<file path="src/rtl/pc_fetch.sv">
// Fetch stage: program counter driving the ROM address, plus the stage-2
// instruction register with its valid flag, source address and accept count.
module pc_fetch (
    input  logic       clock,
    input  logic       reset,
    input  logic [7:0] D_BUS,
    input  logic       load,
    input  logic       hold,
    output logic [3:0] A_BUS,
    output logic [7:0] IR,
    output logic       ir_valid,
    output logic [3:0] ir_pc,
    output logic [7:0] fetch_cnt
);

    logic [3:0] pc_q,    pc_d;
    logic [7:0] ir_q,    ir_d;
    logic       valid_q, valid_d;
    logic [3:0] ir_pc_q, ir_pc_d;
    logic [7:0] cnt_q,   cnt_d;

    // Load beats hold: the jump pulse lasts one cycle and must not be dropped.
    // The jump target is the immediate of the instruction already sitting in IR,
    // and the wrong-path word on D_BUS is replaced by a bubble.
    always_comb begin
        pc_d    = pc_q;
        ir_d    = ir_q;
        valid_d = valid_q;
        ir_pc_d = ir_pc_q;
        cnt_d   = cnt_q;
        if (load) begin
            pc_d    = ir_q[3:0];
            ir_d    = 8'h00;
            valid_d = 1'b0;
        end else if (!hold) begin
            ir_d    = D_BUS;
            ir_pc_d = pc_q;
            valid_d = 1'b1;
            pc_d    = pc_q + 4'd1;
            cnt_d   = cnt_q + 8'd1;
        end
    end

    always_ff @(posedge clock or negedge reset) begin
        if (!reset) begin
            pc_q    <= 4'h0;
            ir_q    <= 8'h00;
            valid_q <= 1'b0;
            ir_pc_q <= 4'h0;
            cnt_q   <= 8'h00;
        end else begin
            pc_q    <= pc_d;
            ir_q    <= ir_d;
            valid_q <= valid_d;
            ir_pc_q <= ir_pc_d;
            cnt_q   <= cnt_d;
        end
    end

    assign A_BUS     = pc_q;
    assign IR        = ir_q;
    assign ir_valid  = valid_q;
    assign ir_pc     = ir_pc_q;
    assign fetch_cnt = cnt_q;

endmodule

</file>
<file path="config.mk">
export PLATFORM = asap7
export DESIGN_NAME = pc_fetch
export DESIGN_NICKNAME = d
export VERILOG_FILES = /design/src/rtl/pc_fetch.sv
export SDC_FILE = /design/constraint.sdc
export NUM_CORES = 1
export LEC_CHECK = 0
export BUFFER_PORTS_ARGS = -buffer_cell BUFx3_ASAP7_75t_R
export CAP_MARGIN = 25
export CORE_MARGIN = 1
export CORE_UTILIZATION = 49
export CORNER = BC
export CTS_BUF_LIST = BUFx2_ASAP7_75t_R BUFx4_ASAP7_75t_R BUFx8_ASAP7_75t_R
export DETAILED_ROUTE_END_ITERATION = 8
export GPL_ROUTABILITY_DRIVEN = 0
export PLACE_DENSITY = 0.79
export SKIP_CTS_REPAIR_TIMING = 1
export SYNTH_ARGS = -nofsm -noshare
export SYNTH_HDL_FRONTEND = slang
export SYNTH_SLANG_ARGS = --single-unit
</file>
<file path="constraint.sdc">
# times in ps, capacitances in fF
create_clock -name clock -period 136 [get_ports clock]
set_input_delay 0 -clock clock [delete_from_list [all_inputs] [get_ports clock]]
set_output_delay 0 -clock clock [all_outputs]
set_load 1 [all_outputs]
</file>
Yosys cells after proc, flatten, opt, wreduce, memory -nomap -nowiden
Cells that the tools add are included.
{"block": "word_totals", "reg_bits": 25, "word_cells": 17, "inputBits": 12}
{"block": "classes", "eq_ne": 1, "addsub": 2, "mux": 6, "bitwise": 2, "reduce_logical": 1}
{"op": "$mux 8", "count": 2}
{"op": "$add 8x1->8 const B", "count": 1}
{"op": "$mux 4", "count": 2}
{"op": "$add 4x1->4 const B", "count": 1}
{"op": "$mux 1", "count": 2}
{"op": "$ne 2x2->1 const B", "count": 1}
{"op": "$not 1->1", "count": 2}
{"op": "$reduce_and 2->1", "count": 1}

Longest topological paths before layout
{"block": "depth", "ltp_word": 3, "depth_mapped": 5}

Least setup slack after synthesis
No wires, ideal clock.
{"block": "synth_path", "path_type": "reg2reg", "startpoint": "register cnt_q[0], in the netlist fetch_cnt[0]", "endpoint": "register cnt_q[5], in the netlist fetch_cnt[5]", "period_less_slack_ps": 143.3, "t_arrival_ps": 128.0, "stages_incl_launch_ff": 4, "setup_slack_ps": -7.3, "setup_time_ps": 15.2, "path_cell_list": "DFFASRHQNx1 > OR4x2 > OR4x1 > XNOR2x1"}
{"block": "synth_between", "elab_chain_cells": 1}
{"item": "start, declared", "line": "20", "source": "logic [7:0] cnt_q, cnt_d;"}
{"item": "start signal, assigned", "line": "56", "source": "cnt_q <= cnt_d;"}
{"item": "$add 8x1->8", "line": "40", "source": "cnt_d = cnt_q + 8'd1;"}
No other way between the ends.
A chain may end at the register's enable or synchronous reset.

Worst setup path after layout
Same ends and word-level chain as after synthesis.

==> summary.txt <==
Synth
  • Register area share after synthesis: 53.3%
  • Yosys reg bits: 25
  • Syn_area_per_cell: around 0.15 um2
  • Post-synth cell types: 18
  • Netlist Area Pre-Place: 17.8 um2
  • Synth warn: 1
  • Mapped Cells: between 100 and 150

Global routing
  • First-pass GRT wire length: between 500 and 600 um
  • Total track usage: a little under 6%
  • Vias in the first global route: 1,187
  • Largest net degree at the start of global routing: 26
  • Total grt overflow: 0

Floorplanning
  • Initial Utilization: around 50%
  • Die area: around 64 um2
  • Core area: 35.6 um2
  • Chip Width: ~8 um
  • Num ports: 37
  • Chip height: between 8 and 9 um
  • Row cnt: 22

Timing
  • Final setup margin: -2.57 ps
  • Final Max Slew Viols: 0
  • Slew @ Worst Pin: 78.7 ps
  • Final hold violations: 0
  • Worst clock skew: 2.14 ps
  • Tcrit/Tclk final: 102%
  • FMAX: just over 7000 MHz
  • Slew margin rel.: about three quarters
  • Final setup fails: 2
  • Minimum clock period: between 100 and 150 ps
  • RSZ-0062 raised after global routing: true

Routing
  • Vias/cell: 4.97
  • Initial detailed-routing violation count: 28
  • Drt drc: 0
  • Per-cell routed wire length: 1.24 um
  • 1st-pass router iterations: 2
  • Final wirelength: 327 um
  • Vias: between 1,000 and 1,500
  • Antenna viol nets, final: 0

Cells and area
  • Final Util: 73.1%
  • Share of cells above drive strength 1: a little over half
  • Nets: 232
  • Synthesis-to-finish area growth: 46.4%
  • Ant diodes: 0
  • Final instance area: 26.0 um2
  • Fill cell count: ~180
  • Commonest non-fill, non-tap cell in the layout: BUFx3
  • Most frequent cells in the layout: 47 x BUFx3, 30 x BUFx2, 27 x INVx1, 25 x DFFASRHQNx1, 25 x TIEHIx1
  • Fin cells: 263

Critical path
  • Type of origin of the critical path: flop
  • Setup CP Type: flop to flop
  • Worst Setup End Kind: flop
  • Worst Path Arrival: around 160 ps
  • Critical Path RT: 161 ps
  • Max Fanout on Critical Path: 6

Clock network
  • CTS Buffer Depth: 2
  • Clock transition at path regs: roughly 31 ps
  • Num CTS Buffers: 3
  • CTS tree: built
  • Clock sinks: 25
  • H-tree level count: 1
  • CTS Root Cell: BUFx2
  • Clock Latency Late Sink: between 30 and 40 ps

Run status
  • Status: finished with violations
  • Failing checks: negative setup slack

Placement
  • Place WS: -2.98 ps
  • Cell Area, Placed: about 23 um2
  • DP HPWL: around 240 um
  • I/O Buffers: 36
  • Dpl cells: 228

Hold path
  • Hold crit path type: input pin to flop

Run
  • Max_cap viols: 0

Power
  • Static Leakage: ~14 nW
  • Power Density: 32,700 nW/um2
  • Worst IR Drop VDD: about 7.6 mV
==> state kept, by name (all words and copies together), names as in the netlist <==
register,flops
A_BUS,4
ir_pc,4
ir_valid,1
fetch_cnt,8
IR,8
==> cells by family after synthesis <==
logic type	share of synthesized area, %
flip-flops	53.3
AND/OR/NAND/NOR	17.6
other	0.246
AO/OA/AOI/OAI	11.4
buffers and inverters	9.10
XOR/XNOR	8.36
==> worst paths after layout <==
check	start	end	slack (ps)	cells past startpoint
hold / removal	hold	ir_valid	3	3
min in group asynchronous	reset	fetch_cnt[5]	5	4
setup / recovery	fetch_cnt[0]	fetch_cnt[5]	-3	3
hold reg to reg	fetch_cnt[7]	fetch_cnt[7]	42	2
setup reg to reg	fetch_cnt[0]	fetch_cnt[5]	-3	3
max in group asynchronous	reset	fetch_cnt[7]	113	4
==> final cells by class <==
class / count / area [um2] / area share [%]
Clock buffer: 3 / 0.219 / 0.840
Clock inverter: 1 / 0.0583 / 0.224
Inverter: 27 / 1.18 / 4.54
Multi-Input combinational cell: 64 / 6.65 / 25.5
Sequential cell: 25 / 9.48 / 36.4
Tap cell: 44 / 1.28 / 4.93
Tie cell: 25 / 1.09 / 4.20
Timing Repair Buffer: 74 / 6.08 / 23.3
==> metrics by stage <==
step	TNS, ps	total power, mW	hold WS, ps
4_1_cts	-8.54	0.830	-36.0
3_5_place_dp	-2.98	0.719	6.08
5_1_grt	-16.6	0.882	4.18
2_1_floorplan	-14.2	0.562	-16.9
6_report	-3.21	0.852	3.40
3_3_place_gp	0	0.713	6.23
==> power breakdown <==
part / switching (mW) / total, mW / internal, mW
combinational: 0.155 / 0.388 / 0.233
sequential: 0.0367 / 0.347 / 0.310
clock: 0.0836 / 0.117 / 0.0329
==> metal layers <==
metal / share of wire, % / vias up / wire (um) / track usage (%)
M7: 0 / - / 0 / 0
M6: 0 / 0 / 0 / 0
M5: 3.1 / 0 / 10 / 1.98
M4: 9.5 / 15 / 31 / 2.77
M3: 51 / 72 / 168 / 12.1
M2: 35 / 688 / 115 / 12.2
M1: - / 531 / - / -
==> worst max-delay path, cell delays in order (launching register included) <==
cell	delay, ps
DFFASRHQNx1	47
OR4x2	40
OR4x1	31
XNOR2x1	10
==> cells in the mapped netlist (all sizes together) <==
cell type | instances | area, um2
NAND2 | 4 | 0.350
OA21 | 13 | 1.33
XNOR2 | 8 | 1.33
INV | 27 | 1.18
OR4 | 4 | 0.423
DFFASRHQN | 25 | 9.48
AND2 | 21 | 1.84
AND3 | 1 | 0.0875
OAI21 | 3 | 0.350
BUF | 4 | 0.437
NOR2 | 1 | 0.0875
AO21 | 4 | 0.350
OR3 | 4 | 0.350
XOR2 | 1 | 0.160
TIEHI | 1 | 0.0437
Power figures use the tool's default switching activity.
